This design was run with modified .lib files in place of the original ASAP7 PDK's. Gate delays, capacitances and power were changed (see the excerpt below), so these are not the results of the original ASAP7. The PDK's .lef, .gds and wire RC files are unchanged.

--- config.mk ---
export PLATFORM = asap7
export DESIGN_NAME = arbitro_terminais
export DESIGN_NICKNAME = d
export VERILOG_FILES = /design/src/rtl/arbitro_terminais.sv
export SDC_FILE = /design/constraint.sdc
export NUM_CORES = 1
export LEC_CHECK = 0
export BUFFER_PORTS_ARGS = -buffer_cell BUFx2_ASAP7_75t_R
export CAP_MARGIN = 10
export CORE_ASPECT_RATIO = 0.75
export CORE_UTILIZATION = 50
export CORNER = TC
export CTS_CLUSTER_DIAMETER = 20
export DETAILED_ROUTE_END_ITERATION = 6
export PLACE_DENSITY = 0.83
export SETUP_SLACK_MARGIN = 20.0
export SLEW_MARGIN = 30
export SYNTH_ARGS = -nofsm -noshare
export SYNTH_HDL_FRONTEND = slang
export SYNTH_SLANG_ARGS = --single-unit
export TC_NLDM_LIB_FILES = /design/modified/asap7sc7p5t_AO_RVT_TT_nldm_211120.lib /design/modified/asap7sc7p5t_INVBUF_RVT_TT_nldm_220122.lib /design/modified/asap7sc7p5t_OA_RVT_TT_nldm_211120.lib /design/modified/asap7sc7p5t_SIMPLE_RVT_TT_nldm_211120.lib /design/modified/asap7sc7p5t_SEQ_RVT_TT_nldm_220123.lib
--- constraint.sdc ---
# times in ps, capacitances in fF
create_clock -name CLK -period 260 [get_ports CLK]
set_clock_uncertainty 10 [all_clocks]
set_input_delay 78 -clock CLK [delete_from_list [all_inputs] [get_ports CLK]]
set_output_delay 78 -clock CLK [all_outputs]
set_load 2 [all_outputs]
--- src/rtl/arbitro_terminais.sv ---
// arbitro_terminais: shares the matrix and LED terminals between two users.
// Each terminal has its own ownership FSM (LIVRE / USO0 / USO1) with priority by
// permission level, round-robin on ties, and minimum/maximum hold times.
// All outputs are registered.
// Build macro PREEMPCAO_EN: a waiting user with strictly higher permission takes
// the terminal once the owner has served its minimum hold.
module arbitro_terminais #(
  parameter int unsigned HOLD_MIN = 8,
  parameter int unsigned HOLD_MAX = 64,
  parameter int unsigned CNT_W    = 7
) (
  input  logic       CLK,
  input  logic       RST,
  input  logic       REQ0,
  input  logic       TERM0,
  input  logic [2:0] PERM0,
  input  logic [2:0] CF0,
  input  logic       REQ1,
  input  logic       TERM1,
  input  logic [2:0] PERM1,
  input  logic [2:0] CF1,
  output logic [1:0] GNT_MATRIZ,
  output logic [1:0] GNT_LEDS,
  output logic [2:0] FMATRIZ,
  output logic [2:0] FLEDS,
  output logic       CONFLITO
);

  typedef enum logic [1:0] {
    StLivre = 2'd0,
    StUso0  = 2'd1,
    StUso1  = 2'd2
  } estado_t;

  localparam logic [CNT_W-1:0] MinLast = CNT_W'(HOLD_MIN - 1);
  localparam logic [CNT_W-1:0] MaxLast = CNT_W'(HOLD_MAX - 1);

  // Terminal 0 = matrix, terminal 1 = LEDs; both use identical logic.
  for (genvar g = 0; g < 2; g++) begin : g_term
    localparam logic TermId = 1'(g);

    estado_t          st_q;
    logic [CNT_W-1:0] cnt_q;
    logic             rr_q;   // round-robin pointer: 0 = user 0 wins next tie
    logic [1:0]       gnt_q;
    logic [2:0]       f_q;
    logic             conf_q;

    logic       v0, v1;
    logic       own1, v_own, v_oth;
    logic [2:0] cf_own;
    logic       win1, pre_c, rel;

    // Request qualification, tie-break winner and release conditions.
    always_comb begin
      v0     = REQ0 && (TERM0 == TermId) && (PERM0 != 3'b000);
      v1     = REQ1 && (TERM1 == TermId) && (PERM1 != 3'b000);
      own1   = (st_q == StUso1);
      v_own  = own1 ? v1 : v0;
      v_oth  = own1 ? v0 : v1;
      cf_own = own1 ? CF1 : CF0;
      win1   = v1 && (!v0 || (PERM1 > PERM0) || ((PERM1 == PERM0) && rr_q));
`ifdef PREEMPCAO_EN
      pre_c  = v_oth && (own1 ? (PERM0 > PERM1) : (PERM1 > PERM0)) && (cnt_q >= MinLast);
`else
      pre_c  = 1'b0;
`endif
      rel    = (!v_own && (cnt_q >= MinLast)) || (v_oth && (cnt_q == MaxLast)) || pre_c;
    end

    // Ownership FSM with registered grant, function code and conflict pulse.
    always_ff @(posedge CLK) begin
      if (RST) begin
        st_q   <= StLivre;
        cnt_q  <= '0;
        rr_q   <= 1'b0;
        gnt_q  <= 2'b00;
        f_q    <= 3'b000;
        conf_q <= 1'b0;
      end else begin
        conf_q <= 1'b0;
        case (st_q)
          StLivre: begin
            cnt_q <= '0;
            if (v0 || v1) begin
              st_q   <= win1 ? StUso1 : StUso0;
              gnt_q  <= win1 ? 2'b10 : 2'b01;
              f_q    <= win1 ? CF1 : CF0;
              conf_q <= v0 && v1;
              // Only a true tie consumes the round-robin turn.
              if (v0 && v1 && (PERM0 == PERM1)) begin
                rr_q <= ~rr_q;
              end
            end else begin
              gnt_q <= 2'b00;
              f_q   <= 3'b000;
            end
          end
          StUso0, StUso1: begin
            if (rel && v_oth) begin
              // Direct handoff, no free cycle; the pointer is left alone.
              st_q   <= own1 ? StUso0 : StUso1;
              gnt_q  <= own1 ? 2'b01 : 2'b10;
              f_q    <= own1 ? CF0 : CF1;
              cnt_q  <= '0;
              conf_q <= v_own;
            end else if (rel) begin
              st_q  <= StLivre;
              gnt_q <= 2'b00;
              f_q   <= 3'b000;
              cnt_q <= '0;
            end else begin
              if (cnt_q != MaxLast) begin
                cnt_q <= cnt_q + 1'b1;
              end
              // Grant retained during minimum hold, but code blanked if request dropped.
              f_q <= v_own ? cf_own : 3'b000;
            end
          end
          default: begin
            st_q  <= StLivre;
            gnt_q <= 2'b00;
            f_q   <= 3'b000;
            cnt_q <= '0;
          end
        endcase
      end
    end
  end

  assign GNT_MATRIZ = g_term[0].gnt_q;
  assign GNT_LEDS   = g_term[1].gnt_q;
  assign FMATRIZ    = g_term[0].f_q;
  assign FLEDS      = g_term[1].f_q;
  assign CONFLITO   = g_term[0].conf_q | g_term[1].conf_q;

endmodule

--- asap7_excerpts/config.mk ---
# Some lines of asap7/config.mk
# The design's config.mk overrides what is set with ?=.
export DONT_USE_CELLS          = *x1p*_ASAP7* *xp*_ASAP7*
export DONT_USE_CELLS          += SDF* ICG*
export IO_PLACER_H             ?= M4
export IO_PLACER_V             ?= M5
export PLACE_DENSITY ?= 0.60
export MIN_ROUTING_LAYER       ?= M2
export MIN_CLK_ROUTING_LAYER   ?= M4
export MAX_ROUTING_LAYER       ?= M7
--- asap7_excerpts/tech.lef ---
# Some lines of asap7/lef/asap7_tech_1x_201209.lef
LAYER M1
  TYPE ROUTING ;
  DIRECTION VERTICAL ;
  PITCH 0.036 ;
  WIDTH 0.018 ;
END M1
LAYER M2
  TYPE ROUTING ;
  DIRECTION HORIZONTAL ;
  WIDTH 0.018 ;
  PITCH 0.045 0.036 ;
END M2
LAYER M3
  TYPE ROUTING ;
  DIRECTION VERTICAL ;
  PITCH 0.036 ;
  WIDTH 0.018 ;
END M3
LAYER M4
  TYPE ROUTING ;
  DIRECTION HORIZONTAL ;
  PITCH 0.048 ;
  WIDTH 0.024 ;
END M4
LAYER M5
  TYPE ROUTING ;
  DIRECTION VERTICAL ;
  PITCH 0.048 ;
  WIDTH 0.024 ;
END M5
LAYER M6
  TYPE ROUTING ;
  DIRECTION HORIZONTAL ;
  PITCH 0.064 ;
  WIDTH 0.032 ;
END M6
LAYER M7
  TYPE ROUTING ;
  DIRECTION VERTICAL ;
  PITCH 0.064 ;
  WIDTH 0.032 ;
  TYPE ROUTING ;
  DIRECTION VERTICAL ;
END M7
# Some lines of asap7/lef/asap7sc7p5t_28_R_1x_220121a.lef
SITE asap7sc7p5t
  CLASS CORE ;
  SIZE 0.054 BY 0.270 ;
END asap7sc7p5t
--- asap7_excerpts/setRC.tcl ---
# Some lines of asap7/setRC.tcl
# Resistance in kohm and capacitance in fF, per um of wire. Final timing uses extracted values instead.
set_layer_rc -layer M2 -resistance 4.62311E-02 -capacitance 1.84542E-01
set_layer_rc -layer M3 -resistance 3.63251E-02 -capacitance 1.53955E-01
set_layer_rc -layer M4 -resistance 2.03083E-02 -capacitance 1.89434E-01
set_layer_rc -layer M5 -resistance 1.93005E-02 -capacitance 1.71593E-01
set_layer_rc -layer M6 -resistance 1.18619E-02 -capacitance 1.76146E-01
set_layer_rc -layer M7 -resistance 1.25311E-02 -capacitance 1.47030E-01
set_wire_rc -signal -resistance 3.23151E-02 -capacitance 1.73323E-01
set_wire_rc -clock -resistance 5.13971E-02 -capacitance 1.44549E-01
--- asap7_excerpts/modified/cells.lib ---
/* Modified .lib (not the original ASAP7 values) */
/* An excerpt, not the whole library; the values are the modified ones that the flow read. Cells:
   for some kinds of gate, the type with the most total area after synthesis of the first run. Some
   cells of the worst setup path after layout of the first run are included. Some of that path's
   arcs have their delay table, with only the index points near the path's slews and loads. Where
   several tables fit an arc's edges, the slowest sets its delay; tables that set no delay on this
   path are left out. The other tables are samples, cut to their first index points. All files have
   the units and conditions of the first. Everything else is left out. */
/* /design/modified/asap7sc7p5t_AO_RVT_TT_nldm_211120.lib (modified) */
library (asap7sc7p5t_AO_RVT_TT_nldm_211120) {
  delay_model : table_lookup;
  capacitive_load_unit (1,ff);
  leakage_power_unit : "1pW";
  time_unit : "1ps";
  voltage_unit : "1V";
  nom_voltage : 0.7;
  lu_table_template (delay_template_7x7_x1) {
    variable_1 : input_net_transition;
    variable_2 : total_output_net_capacitance;
  }
  cell (AO21x1_ASAP7_75t_R) {
    area : 0.08748;
    leakage_power () {
      value : 256.013;
    }
    pin (Y) {
      direction : output;
      function : "(A1 * A2) + (B)";
      timing () {
        related_pin : "A1";
        timing_sense : positive_unate;
        timing_type : combinational;
        cell_rise (delay_template_7x7_x1) {
          index_1 ("5, 10");
          index_2 ("0.72, 1.44, 2.88");
          values ( \
            "10.7702, 12.8842, 16.7254", \
            "11.4859, 13.5988, 17.4365" \
          );
        }
      }
    }
    pin (A1) {
      direction : input;
      capacitance : 0.378097;
      rise_capacitance : 0.378097;
      fall_capacitance : 0.372286;
    }
    pin (A2) {
      direction : input;
      capacitance : 0.387614;
      rise_capacitance : 0.387614;
      fall_capacitance : 0.387335;
    }
    pin (B) {
      direction : input;
      capacitance : 0.388101;
      rise_capacitance : 0.383867;
      fall_capacitance : 0.388101;
    }
  }
}
/* /design/modified/asap7sc7p5t_INVBUF_RVT_TT_nldm_220122.lib (modified) */
library (asap7sc7p5t_INVBUF_RVT_TT_nldm_211120) {
  lu_table_template (delay_template_7x7_x1) {
    variable_1 : input_net_transition;
    variable_2 : total_output_net_capacitance;
  }
  cell (BUFx2_ASAP7_75t_R) {
    area : 0.0729;
    leakage_power () {
      value : 353.343;
    }
    pin (Y) {
      direction : output;
      function : "A";
      timing () {
        related_pin : "A";
        timing_sense : positive_unate;
        timing_type : combinational;
        cell_rise (delay_template_7x7_x1) {
          index_1 ("5, 10, 20");
          index_2 ("1.44, 2.88, 5.76");
          values ( \
            "16.1108, 19.265, 24.949", \
            "17.8019, 20.8899, 26.678", \
            "20.8752, 23.9841, 29.643" \
          );
        }
      }
    }
    pin (A) {
      direction : input;
      capacitance : 0.406052;
      rise_capacitance : 0.406052;
      fall_capacitance : 0.406015;
    }
  }
  cell (INVx1_ASAP7_75t_R) {
    area : 0.04374;
    leakage_power () {
      value : 71.6223;
    }
    pin (Y) {
      direction : output;
      function : "!A";
      timing () {
        related_pin : "A";
        timing_sense : negative_unate;
        timing_type : combinational;
        cell_rise (delay_template_7x7_x1) {
          index_1 ("5, 10, 20");
          index_2 ("0.72, 1.44, 2.88");
          values ( \
            "4.3515, 6.19999, 9.81256", \
            "5.4806, 7.31802, 10.9071", \
            "7.30372, 9.61922, 13.3337" \
          );
        }
      }
    }
    pin (A) {
      direction : input;
      capacitance : 0.495942;
      rise_capacitance : 0.495942;
      fall_capacitance : 0.495718;
    }
  }
}
/* /design/modified/asap7sc7p5t_OA_RVT_TT_nldm_211120.lib (modified) */
library (asap7sc7p5t_OA_RVT_TT_nldm_211120) {
  lu_table_template (delay_template_7x7_x1) {
    variable_1 : input_net_transition;
    variable_2 : total_output_net_capacitance;
  }
  power_lut_template (power_template_7x7_x1) {
    variable_1 : input_transition_time;
    variable_2 : total_output_net_capacitance;
  }
  cell (OA211x2_ASAP7_75t_R) {
    area : 0.11664;
    leakage_power () {
      value : 275.696;
    }
    pin (Y) {
      direction : output;
      function : "(A1 * B * C) + (A2 * B * C)";
      internal_power () {
        related_pin : "C";
        when : "(!A1 * A2 * B)";
        rise_power (power_template_7x7_x1) {
          index_1 ("5, 10, 20");
          index_2 ("1.44, 2.88, 5.76");
          values ( \
            "0.100348, 0.103644, 0.107856", \
            "0.099297, 0.102667, 0.107168", \
            "0.0985485, 0.10166, 0.10589" \
          );
        }
      }
    }
    pin (A1) {
      direction : input;
      capacitance : 0.390474;
      rise_capacitance : 0.386498;
      fall_capacitance : 0.390474;
    }
    pin (A2) {
      direction : input;
      capacitance : 0.413526;
      rise_capacitance : 0.413321;
      fall_capacitance : 0.413526;
    }
    pin (B) {
      direction : input;
      capacitance : 0.31505;
      rise_capacitance : 0.31505;
      fall_capacitance : 0.310039;
    }
    pin (C) {
      direction : input;
      capacitance : 0.323563;
      rise_capacitance : 0.323563;
      fall_capacitance : 0.316685;
    }
  }
  cell (OA21x2_ASAP7_75t_R) {
    area : 0.10206;
    pin (Y) {
      direction : output;
      function : "(A1 * B) + (A2 * B)";
      timing () {
        related_pin : "B";
        timing_sense : positive_unate;
        timing_type : combinational;
        when : "(A1 * !A2)";
        cell_rise (delay_template_7x7_x1) {
          index_1 ("20, 40, 80");
          index_2 ("2.88, 5.76");
          values ( \
            "20.2317, 24.6987", \
            "23.1069, 27.613", \
            "27.4459, 32.0026" \
          );
        }
      }
    }
    pin (A1) {
      direction : input;
      capacitance : 0.443747;
      rise_capacitance : 0.437716;
      fall_capacitance : 0.443747;
    }
    pin (A2) {
      direction : input;
      capacitance : 0.467913;
      rise_capacitance : 0.467139;
      fall_capacitance : 0.467913;
    }
    pin (B) {
      direction : input;
      capacitance : 0.458123;
      rise_capacitance : 0.458123;
      fall_capacitance : 0.452089;
    }
  }
}
/* /design/modified/asap7sc7p5t_SIMPLE_RVT_TT_nldm_211120.lib (modified) */
library (asap7sc7p5t_SIMPLE_RVT_TT_nldm_211120) {
  lu_table_template (delay_template_7x7_x1) {
    variable_1 : input_net_transition;
    variable_2 : total_output_net_capacitance;
  }
  power_lut_template (power_template_7x7_x1) {
    variable_1 : input_transition_time;
    variable_2 : total_output_net_capacitance;
  }
  cell (AND2x2_ASAP7_75t_R) {
    area : 0.08748;
    leakage_power () {
      value : 260.628;
    }
    pin (Y) {
      direction : output;
      function : "(A * B)";
      internal_power () {
        related_pin : "B";
        rise_power (power_template_7x7_x1) {
          index_1 ("5, 10, 20");
          index_2 ("1.44, 2.88");
          values ( \
            "0.133074, 0.139098", \
            "0.130503, 0.136462", \
            "0.125873, 0.129331" \
          );
        }
      }
    }
    pin (A) {
      direction : input;
      capacitance : 0.352828;
      rise_capacitance : 0.352828;
      fall_capacitance : 0.343175;
    }
    pin (B) {
      direction : input;
      capacitance : 0.384215;
      rise_capacitance : 0.383998;
      fall_capacitance : 0.384215;
    }
  }
  cell (AND4x1_ASAP7_75t_R) {
    area : 0.10206;
    pin (Y) {
      direction : output;
      function : "(A * B * C * D)";
      timing () {
        related_pin : "D";
        timing_sense : positive_unate;
        timing_type : combinational;
        cell_rise (delay_template_7x7_x1) {
          index_1 ("5, 10");
          index_2 ("0.72, 1.44");
          values ( \
            "20.4161, 23.2868", \
            "21.0429, 23.9133" \
          );
        }
      }
    }
    pin (A) {
      direction : input;
      capacitance : 0.434073;
      rise_capacitance : 0.433228;
      fall_capacitance : 0.434073;
    }
    pin (B) {
      direction : input;
      capacitance : 0.40334;
      rise_capacitance : 0.40334;
      fall_capacitance : 0.395053;
    }
    pin (C) {
      direction : input;
      capacitance : 0.400992;
      rise_capacitance : 0.400992;
      fall_capacitance : 0.391346;
    }
    pin (D) {
      direction : input;
      capacitance : 0.414479;
      rise_capacitance : 0.414479;
      fall_capacitance : 0.405005;
    }
  }
  cell (MAJx2_ASAP7_75t_R) {
    area : 0.13122;
    leakage_power () {
      value : 526.998;
    }
    pin (Y) {
      direction : output;
      function : "(A * B) + (A * C) + (B * C)";
      timing () {
        related_pin : "C";
        timing_sense : positive_unate;
        timing_type : combinational;
        when : "(A * !B)";
        cell_rise (delay_template_7x7_x1) {
          index_1 ("10, 20");
          index_2 ("1.44, 2.88");
          values ( \
            "22.6591, 26.1337", \
            "25.0074, 28.4613" \
          );
        }
      }
    }
    pin (A) {
      direction : input;
      capacitance : 0.549809;
      rise_capacitance : 0.549474;
      fall_capacitance : 0.549809;
    }
    pin (B) {
      direction : input;
      capacitance : 1.03749;
      rise_capacitance : 1.02927;
      fall_capacitance : 1.03749;
    }
    pin (C) {
      direction : input;
      capacitance : 0.882289;
      rise_capacitance : 0.882289;
      fall_capacitance : 0.881524;
    }
  }
  cell (NAND2x1_ASAP7_75t_R) {
    area : 0.08748;
    leakage_power () {
      value : 250.898;
    }
    pin (Y) {
      direction : output;
      function : "(!A) + (!B)";
      timing () {
        related_pin : "A";
        timing_sense : negative_unate;
        timing_type : combinational;
        cell_rise (delay_template_7x7_x1) {
          index_1 ("5, 10");
          index_2 ("0.72, 1.44, 2.88");
          values ( \
            "10.4809, 13.4747, 19.314", \
            "12.2134, 15.3055, 21.1254" \
          );
        }
      }
    }
    pin (A) {
      direction : input;
      capacitance : 0.673324;
      rise_capacitance : 0.673324;
      fall_capacitance : 0.6487;
    }
    pin (B) {
      direction : input;
      capacitance : 0.673425;
      rise_capacitance : 0.672413;
      fall_capacitance : 0.673425;
    }
  }
  cell (NOR3x1_ASAP7_75t_R) {
    area : 0.16038;
    leakage_power () {
      value : 133.971;
    }
    pin (Y) {
      direction : output;
      function : "(!A * !B * !C)";
    }
    pin (A) {
      direction : input;
      capacitance : 1.03951;
      rise_capacitance : 1.03951;
      fall_capacitance : 1.03708;
    }
    pin (B) {
      direction : input;
      capacitance : 1.00979;
      rise_capacitance : 0.969306;
      fall_capacitance : 1.00979;
    }
    pin (C) {
      direction : input;
      capacitance : 0.975808;
      rise_capacitance : 0.931055;
      fall_capacitance : 0.975808;
    }
  }
  cell (NOR3x2_ASAP7_75t_R) {
    area : 0.2916;
    pin (Y) {
      direction : output;
      function : "(!A * !B * !C)";
      timing () {
        related_pin : "B";
        timing_sense : negative_unate;
        timing_type : combinational;
        cell_rise (delay_template_7x7_x1) {
          index_1 ("20, 40");
          index_2 ("1.44, 2.88");
          values ( \
            "18.3699, 22.1747", \
            "22.1079, 26.6659" \
          );
        }
      }
    }
    pin (A) {
      direction : input;
      capacitance : 2.10365;
      rise_capacitance : 2.10365;
      fall_capacitance : 2.09746;
    }
    pin (B) {
      direction : input;
      capacitance : 2.05727;
      rise_capacitance : 1.97675;
      fall_capacitance : 2.05727;
    }
    pin (C) {
      direction : input;
      capacitance : 1.8978;
      rise_capacitance : 1.80846;
      fall_capacitance : 1.8978;
    }
  }
  cell (OR2x6_ASAP7_75t_R) {
    area : 0.17496;
    pin (Y) {
      direction : output;
      function : "(A) + (B)";
      timing () {
        related_pin : "B";
        timing_sense : positive_unate;
        timing_type : combinational;
        cell_rise (delay_template_7x7_x1) {
          index_1 ("10, 20");
          index_2 ("2.88, 5.76");
          values ( \
            "20.3345, 22.8654", \
            "23.724, 26.2383" \
          );
        }
      }
    }
    pin (A) {
      direction : input;
      capacitance : 0.965922;
      rise_capacitance : 0.965922;
      fall_capacitance : 0.965333;
    }
    pin (B) {
      direction : input;
      capacitance : 0.952774;
      rise_capacitance : 0.931751;
      fall_capacitance : 0.952774;
    }
  }
  cell (OR3x1_ASAP7_75t_R) {
    area : 0.08748;
    leakage_power () {
      value : 211.403;
    }
    pin (Y) {
      direction : output;
      function : "(A) + (B) + (C)";
    }
    pin (A) {
      direction : input;
      capacitance : 0.561934;
      rise_capacitance : 0.561934;
      fall_capacitance : 0.559941;
    }
    pin (B) {
      direction : input;
      capacitance : 0.525409;
      rise_capacitance : 0.514656;
      fall_capacitance : 0.525409;
    }
    pin (C) {
      direction : input;
      capacitance : 0.525681;
      rise_capacitance : 0.513924;
      fall_capacitance : 0.525681;
    }
  }
  cell (OR5x1_ASAP7_75t_R) {
    area : 0.11664;
    pin (Y) {
      direction : output;
      function : "(A) + (B) + (C) + (D) + (E)";
      timing () {
        related_pin : "E";
        timing_sense : positive_unate;
        timing_type : combinational;
        cell_fall (delay_template_7x7_x1) {
          index_1 ("10, 20, 40");
          index_2 ("1.44, 2.88, 5.76");
          values ( \
            "47.9879, 54.8367, 65.9862", \
            "49.7644, 56.6076, 67.7553", \
            "52.8141, 59.6475, 70.7938" \
          );
        }
      }
    }
    pin (A) {
      direction : input;
      capacitance : 0.490828;
      rise_capacitance : 0.490828;
      fall_capacitance : 0.489532;
    }
    pin (B) {
      direction : input;
      capacitance : 0.446184;
      rise_capacitance : 0.435248;
      fall_capacitance : 0.446184;
    }
    pin (C) {
      direction : input;
      capacitance : 0.444606;
      rise_capacitance : 0.433357;
      fall_capacitance : 0.444606;
    }
    pin (D) {
      direction : input;
      capacitance : 0.445204;
      rise_capacitance : 0.434189;
      fall_capacitance : 0.445204;
    }
    pin (E) {
      direction : input;
      capacitance : 0.480647;
      rise_capacitance : 0.468834;
      fall_capacitance : 0.480647;
    }
  }
  cell (XOR2x2_ASAP7_75t_R) {
    area : 0.16038;
    leakage_power () {
      value : 586.273;
    }
    pin (Y) {
      direction : output;
      function : "(A * !B) + (!A * B)";
      timing () {
        related_pin : "A";
        timing_sense : positive_unate;
        timing_type : combinational;
        when : "!B";
        cell_rise (delay_template_7x7_x1) {
          index_1 ("5, 10");
          index_2 ("1.44, 2.88, 5.76");
          values ( \
            "17.246, 20.1708, 25.1835", \
            "18.1491, 21.072, 26.0846" \
          );
        }
      }
    }
    pin (A) {
      direction : input;
      capacitance : 0.773503;
      rise_capacitance : 0.704883;
      fall_capacitance : 0.773503;
    }
    pin (B) {
      direction : input;
      capacitance : 0.816506;
      rise_capacitance : 0.816506;
      fall_capacitance : 0.810043;
    }
  }
}
/* /design/modified/asap7sc7p5t_SEQ_RVT_TT_nldm_220123.lib (modified) */
library (asap7sc7p5t_SEQ_RVT_TT_nldm_220123) {
  lu_table_template (delay_template_7x7) {
    variable_1 : input_net_transition;
    variable_2 : total_output_net_capacitance;
  }
  power_lut_template (passive_power_template_7x1) {
    variable_1 : input_transition_time;
  }
  cell (DFFHQNx1_ASAP7_75t_R) {
    area : 0.2916;
    leakage_power () {
      value : 310.145;
    }
    pin (QN) {
      direction : output;
      function : "IQN";
      timing () {
        related_pin : "CLK";
        timing_sense : non_unate;
        timing_type : rising_edge;
        cell_fall (delay_template_7x7) {
          index_1 ("20, 40, 80");
          index_2 ("0.72, 1.44");
          values ( \
            "41.8376, 46.1807", \
            "46.5168, 50.8532", \
            "52.9143, 57.2745" \
          );
        }
      }
    }
    pin (CLK) {
      direction : input;
      capacitance : 0.356052;
      rise_capacitance : 0.35585;
      fall_capacitance : 0.356052;
      internal_power () {
        when : "(!D * !QN)";
        fall_power (passive_power_template_7x1) {
          index_1 ("5, 10");
          values ( \
            "0.327087, 0.325131" \
          );
        }
      }
    }
    pin (D) {
      direction : input;
      capacitance : 0.419117;
      rise_capacitance : 0.419117;
      fall_capacitance : 0.41678;
    }
    ff (IQN,IQNN) {
      clocked_on : "CLK";
      next_state : "!D";
    }
  }
}
Results with the modified .lib:
**Cells and area after synthesis of the first run, for the excerpt's cell types**

Instances and area:

| cell type | count | area (um2) |
|---|---|---|
| DFFHQNx1 | 32 | 9.331 |
| OA211x2 | 17 | 1.983 |
| AND2x2 | 18 | 1.575 |
| OA21x2 | 14 | 1.429 |
| AO21x1 | 15 | 1.312 |
| INVx1 | 30 | 1.312 |
| BUFx2 | 17 | 1.239 |
| NAND2x1 | 13 | 1.137 |
| AND4x1 | 11 | 1.123 |
| OR3x1 | 12 | 1.050 |
| XOR2x2 | 6 | 0.962 |
| NOR3x1 | 3 | 0.481 |
| NOR3x2 | 1 | 0.292 |
| MAJx2 | 2 | 0.262 |
| OR5x1 | 2 | 0.233 |
| OR2x6 | 1 | 0.175 |
| types not in the excerpt (16) | 73 | 8.369 |
| all cells | 267 | 32.266 |

**Worst setup path after layout of the first run, arc by arc**

Loads are pin plus wire capacitance. Wire resistance can move a delay away from a plain table lookup.

- Path type: flip-flop to flip-flop
- Clock arrival at the launching flip-flop: 43.3 ps

Arcs:

| cell type | arc | edge in and out | wire delay to the input (ps) | slew at the input (ps) | load capacitance (fF) | cell delay (ps) | arrival at the output (ps) |
|---|---|---|---|---|---|---|---|
| DFFHQNx1 | CLK to QN | rise to fall | 0.0 | 23.7 | 1.39 | 46.7 | 90.0 |
| OR5x1 | E to Y | fall to fall | 0.2 | 20.4 | 3.46 | 58.5 | 148.8 |
| NOR3x2 | B to Y | fall to rise | 0.8 | 34.9 | 1.35 | 20.9 | 170.5 |
| OA21x2 | B to Y | rise to rise | 0.2 | 24.8 | 3.83 | 22.1 | 192.8 |
| OR2x6 | B to Y | rise to rise | 0.6 | 16.4 | 5.00 | 24.2 | 217.5 |
| MAJx2 | C to Y | rise to rise | 0.5 | 13.3 | 0.64 | 21.5 | 239.5 |
| AND4x1 | D to Y | rise to rise | 0.1 | 9.9 | 0.52 | 20.2 | 259.8 |

- Arrival: 259.8 ps
- Data required time: 284.6 ps
- Slack: 24.7 ps

Results with the modified .lib:
==> results of run 1 <==
[cell type report]
type	count	area [µm²]
sequential	32	9.33
multi-input combinational	181	19.8
timing repair buffer	49	3.88
clock buffer	8	0.627
inverter	30	1.31
fill	313	25.9
tap	50	1.46
[per-stage QoR]
| stage | cells | power (mW) | util | worst slack [ps] | setup TNS (ps) |
|---|---|---|---|---|---|
| detailed placement | 334 | 0.167 | 0.563 | -1.03 | -1.03 |
| global placement | 334 | 0.167 | 0.563 | 3.12 | 0 |
| floorplan | 267 | 0.151 | - | 10.1 | 0 |
| global route | 350 | 0.241 | 0.584 | 18.2 | 0 |
| CTS | 343 | 0.231 | 0.574 | 21.9 | 0 |
| finish | 350 | 0.232 | 0.584 | 24.7 | 0 |
[layer usage]
metal,vias up,track usage
M7,-,0
M6,0,0
M5,0,0.0168
M4,19,0.0292
M3,187,0.144
M2,1345,0.179
M1,1016,-
[cells in the final DEF, fill, tap and decap left out]
cell type and instances:
AND5x1 2, AND3x1 12, OA31x2 2, OR2x2 4
DFFHQNx1 32, OR4x1 1, AND3x2 1, BUFx3 21
OR5x1 2, AO21x1 15, AND2x2 18, NOR2x1 5
OA21x2 14, AO221x1 5, OAI21x1 8, XOR2x2 6
BUFx2 35, INVx1 30, NAND2x2 1, AOI21x1 6
NAND2x1 12, AND4x1 11, AOI211x1 1, OA22x2 2
AO22x1 7, OA211x2 17, BUFx4f 1, NOR3x1 3
MAJx2 2, AO32x1 8, OR3x1 12, XNOR2x2 2
OR2x6 1, NOR3x2 1
[cell families (layout without fill, tap and decap cells)]
family | count (synthesis) | in the layout | share of synthesized area
xor+xnor | 8 | 8 | 0.0398
buf+inv | 54 | 87 | 0.0999
flops | 32 | 32 | 0.289
simple gates | 86 | 86 | 0.258
compound gates | 85 | 85 | 0.305
fa+ha+maj | 2 | 2 | 0.00813
[worst paths after layout]
kind | from | end | slack, ps | cells past startpoint
hold / removal | RST | GNT_MATRIZ[1] | 33 | 2
setup reg to reg | g_term[1].cnt_q[1] | g_term[1].conf_q | 25 | 6
hold reg to reg | GNT_MATRIZ[0] | GNT_MATRIZ[0] | 42 | 2
setup / recovery | g_term[1].cnt_q[1] | g_term[1].conf_q | 25 | 6
[worst max-delay path, stage by stage (launching register included)]
cell and delay [ps]:
DFFHQNx1 47, OR5x1 59, NOR3x2 21, OA21x2 22
OR2x6 24, MAJx2 21, AND4x1 20
[state kept, by name (all words and copies together), names as in the netlist]
name / cells
FLEDS: 3
FMATRIZ: 3
GNT_LEDS: 2
GNT_MATRIZ: 2
g_term.cnt_q: 14
g_term.conf_q: 2
g_term.rr_q: 2
g_term.st_q: 4
[cells in the mapped netlist (all sizes together)]
library cell,n,area (µm²)
DFFHQN,32,9.33
INV,30,1.31
BUF,24,1.91
AND2,18,1.57
OA211,17,1.98
AO21,15,1.31
OA21,14,1.43
AND3,13,1.14
NAND2,13,1.14
OR3,12,1.05
AND4,11,1.12
AO32,8,0.933
OAI21,8,0.933
AO22,7,0.919
AOI21,6,0.700
XOR2,6,0.962
AO221,5,0.729
NOR2,5,0.437
OR2,5,0.525
NOR3,4,0.773
AND5,2,0.233
MAJ,2,0.262
OA22,2,0.292
OA31,2,0.437
OR5,2,0.233
XNOR2,2,0.321
AOI211,1,0.175
OR4,1,0.102
[where the power goes]
group	leakage, nW	internal (mW)	total (mW)	switching, mW
clock	1.59	0.0272	0.0667	0.0395
combinational	54.3	0.0325	0.0718	0.0392
sequential	9.55	0.0885	0.0933	0.00481
total	65.5	0.148	0.232	0.0835
[what timing repair did]
| action | in CTS | in global routing |
|---|---|---|
| pin swaps | 1 | 5 |
| setup buffers | 1 | 7 |
| cloned | 0 | 0 |
| setup endpoints to repair | 1 | 3 |
==> impl_metrics.py, run 1 <==
metrics = {
    "route": {
        "wl_m2_um": 240,
        "num_vias": 2567,
        "top_layer": "M5",
        "wl_um": 610,
        "wl_per_cell_um": 1.74,
        "drc": 0,
        "drt-initial-drc-count": 39,
        "ant_nets": 0,
        "via_per_inst": 7.33,
        "wl_m3_um": 278,
        "routed-wl-m4_um": 77,
        "dr.pass1.iters": 4,
    },
    "floorplanning": {
        "top_level_ports": 29,
        "coreArea_um2": 62.3,
        "die_area_um2": 101,
        "die_h_um": 8.96,
        "initial_core_util": 0.518,
        "die_w_um": 11.3,
        "rows": 25,
    },
    "timing": {
        "finalCritPeriodShare": 0.905,
        "slew_viol_final": 0,
        "clock.fmax_ghz": 4.25,
        "setup_viol": 0,
        "rsz0062_at_grt": "no",
        "period_needed_ps": 235,
        "worst_hold_slack_ps": 33.2,
        "slew_headroom": 0.819,
        "finalHoldViolCount": 0,
        "worstMarginPinSlew_ps": 57.8,
    },
    "placed_design": {
        "portBuffers": 28,
        "place_area_um2": 35.1,
        "post-dp-hpwl_um": 476,
        "gp_congestion": 0.561,
    },
    "setup_path": {
        "cp.arrival_ps": 260,
        "cp.required_ps": 285,
        "cp-end-kind": "register",
        "critPathMaxFanout": 8,
        "critPathKind": "reg2reg",
        "start_kind": "register",
    },
    "synth": {
        "synth_area_per_cell_um2": 0.121,
        "synthCells": 267,
        "seq_area_frac_synth": 0.289,
        "syn-num-nets": 285,
        "syn_area_um2": 32.3,
        "ys_seq_elements": 32,
        "yosysWarningCount": 1,
        "synth.distinct_cells": 32,
    },
    "finish": {
        "area_delta_synth_final_pct": 12.8,
        "drive_gt1_frac": 0.427,
        "final_cell_area_um2": 36.4,
        "n_antenna_cell": 0,
        "nets": 317,
    },
    "grt": {
        "first_global_vias": 2304,
        "grt_max_degree": 13,
        "globalRouteTotalUtil": 0.0759,
        "overflow": 0,
        "grt_pass1_wl_um": 982,
    },
    "clock_tree": {
        "ctsResizeCount": 0,
        "cts_tree": "built",
        "clkTransAtPathRegs_ps": 24,
        "cts_buffer_depth": 2,
        "holdBufCountCts": 0,
        "clkLatencyLatePin_ps": 44,
        "htreeDepth": 2,
        "cts-root-buf": "BUFx2",
        "cts.sinks": 32,
        "cts_buffers": 5,
    },
    "job": {
        "cap_violations": 0,
    },
    "hold_path": {
        "hp-class": "in2reg",
    },
    "power": {
        "irDropWorstVdd_mv": 1.86,
        "p_leak_nw": 65.5,
        "power_density_nw_per_um2": 6370,
    },
    "status": {
        "status": "finished, final reports clean",
    },
}
Power figures use the tool's default switching activity.
==> inputs of run 2 (changes only) <==
- PLACE_DENSITY: 0.83 -> 0.81
- clock period: 260 -> 267 ps (I/O delays scaled with it)
Results with the modified .lib:
==> run 2 against run 1 <==
Clock-buffer cell count is 2 lower. Setup slack worse by 0.33 ps. Register-to-register slack hardly changed. First-iteration DRC count is 95% higher. Routed wire length is 3.6% higher. Highest routed layer unchanged. Via count is 2.2% lower. Sequential power is 2% lower. Final cell count is 3.1% lower. Core utilization is 1.6 points lower. Sequential share of layout area is 0.73 points higher. Global-route usage is 0.34 points higher. Power is 3.9% lower.
==> impl_metrics.py, run 2 (synthesis gave the netlist of run 1 again) <==
metrics = {
    "setup_path": {
        "slowest_stage": "OR5x1",
        "critPathBufInv": 0,
        "cp-end-kind": "register",
        "cp.arrival_ps": 268,
        "critPathMaxFanout": 8,
        "crit_family": "simple AND/OR/NAND/NOR gates",
        "r2r_start": "g_term[1].cnt_q[4]",
        "start_kind": "register",
        "cp.required_ps": 293,
        "crit_chain": "OR5x1 -> NOR3x2 -> OA21x2 -> OR2x6 -> MAJx2 -> AND4x1",
        "cpPeakStageDelay_ps": 59,
        "setup.worst_path.start": "g_term[1].cnt_q[4]",
        "critPathKind": "reg2reg",
    },
    "timing": {
        "slew_headroom": 0.823,
        "worstMarginPinSlew_ps": 56.6,
        "finalCritPeriodShare": 0.909,
        "slew_viol_final": 0,
        "finalSetupTns_ps": 0,
        "rsz0062_at_grt": "no",
        "clock.fmax_ghz": 4.12,
        "period_needed_ps": 243,
        "setup_viol": 0,
        "finalHoldViolCount": 0,
    },
    "route": {
        "num_vias": 2510,
        "wl_per_cell_um": 1.86,
        "routed-wl-m4_um": 95,
        "wl_m2_um": 265,
        "via_per_inst": 7.40,
        "drt-initial-drc-count": 76,
        "dr.pass1.iters": 3,
        "wl_m3_um": 257,
        "wl_um": 632,
        "drc": 0,
        "top_layer": "M5",
        "ant_nets": 0,
    },
    "placed_design": {
        "gp_congestion": 0.565,
        "post-dp-hpwl_um": 481,
        "placed_cells": 330,
        "portBuffers": 28,
    },
    "grt": {
        "globalRouteTotalUtil": 0.0793,
        "first_global_vias": 2228,
        "grt_max_degree": 13,
        "grt_pass1_wl_mm": 1.02,
        "overflow": 0,
    },
    "finish": {
        "largest_register_ffs": 14,
        "largest_register": "g_term.cnt_q",
        "drive_gt1_frac": 0.401,
        "n_antenna_cell": 0,
        "stdcell_count": 339,
        "final_common_cell": "BUFx2",
        "area_delta_synth_final_pct": 9.67,
        "most-common-layout-cells": "BUFx2, DFFHQNx1, INVx1",
        "fillCellCount": 316,
        "final_util": 0.568,
        "nets": 306,
        "top_regs": "g_term.cnt_q (14), g_term.st_q (4)",
    },
    "job": {
        "cap_violations": 0,
    },
    "power": {
        "irDropWorstVdd_mv": 1.74,
        "power.total_mw": 0.223,
        "power_density_nw_per_um2": 6300,
        "p_leak_nw": 59.6,
    },
    "floorplanning": {
        "die_w_um": 11.3,
        "die_h_um": 8.96,
        "rows": 25,
        "coreArea_um2": 62.3,
        "top_level_ports": 29,
        "initial_core_util": 0.518,
        "die_area_um2": 101,
    },
    "status": {
        "status": "finished, final reports clean",
    },
    "clock_tree": {
        "cts_tree": "built",
        "cts.sinks": 32,
        "cts_buffers": 5,
        "clkLatencyLatePin_ps": 45,
        "htreeDepth": 2,
        "cts-root-buf": "BUFx2",
        "clkTransAtPathRegs_ps": 25,
        "cts_buffer_depth": 2,
    },
    "hold_path": {
        "hp-class": "in2reg",
        "min_from": "RST",
    },
}
==> run 2: metal layers <==
| metal | GRT usage | vias to the layer above |
|---|---|---|
| M2 | 0.204 | 1311 |
| M5 | 0.0241 | 0 |
| M1 | - | 994 |
| M4 | 0.0321 | 14 |
| M6 | 0 | 0 |
| M3 | 0.130 | 191 |
| M7 | 0 | - |
==> run 2: report_power, final <==
part | total [mW] | internal (mW) | switching, mW
clock | 0.0629 | 0.0220 | 0.0409
combinational | 0.0681 | 0.0303 | 0.0378
sequential | 0.0917 | 0.0862 | 0.00555
total | 0.223 | 0.138 | 0.0842
==> run 2: worst register-to-register path, stage delays in order (launching register included) <==
cell	delay, ps
DFFHQNx1	51
OR5x1	59
NOR3x2	22
OA21x2	24
OR2x6	25
MAJx2	22
AND4x1	22
==> run 2: final cells by class <==
type                       count  area [µm²]  share of cell area
multi-input combinational    181        19.8               0.559
sequential                    32        9.33               0.264
timing repair buffer          38        2.92              0.0824
tap                           50        1.46              0.0412
inverter                      30        1.31              0.0371
clock buffer                   6       0.481              0.0136
clock inverter                 2       0.117             0.00330
==> run 2: what timing repair did <==
item,4_1_cts,5_1_grt
hold buffers,0,0
resized for setup,0,0
setup buffers,0,1
endpoints found under the hold margin,0,0
endpoints found under the setup margin,0,1
==> run 2: stage by stage <==
stage	setup WS (ps)	hold WS (ps)	cell area [µm²]
6_report	24.4	34.7	35.4
5_1_grt	19.3	32.1	35.4
4_1_cts	22.4	34.0	35.3
3_5_place_dp	1.59	42.4	34.7
3_3_place_gp	3.72	42.7	34.7
2_1_floorplan	15.6	38.5	32.3
==> run 2: worst paths after layout <==
path | to | slack (ps) | depth (start not counted)
setup / recovery | g_term[1].conf_q | 24 | 6
hold / removal | g_term[0].st_q[0] | 35 | 2
setup reg to reg | g_term[1].conf_q | 24 | 6
hold reg to reg | GNT_MATRIZ[1] | 43 | 2
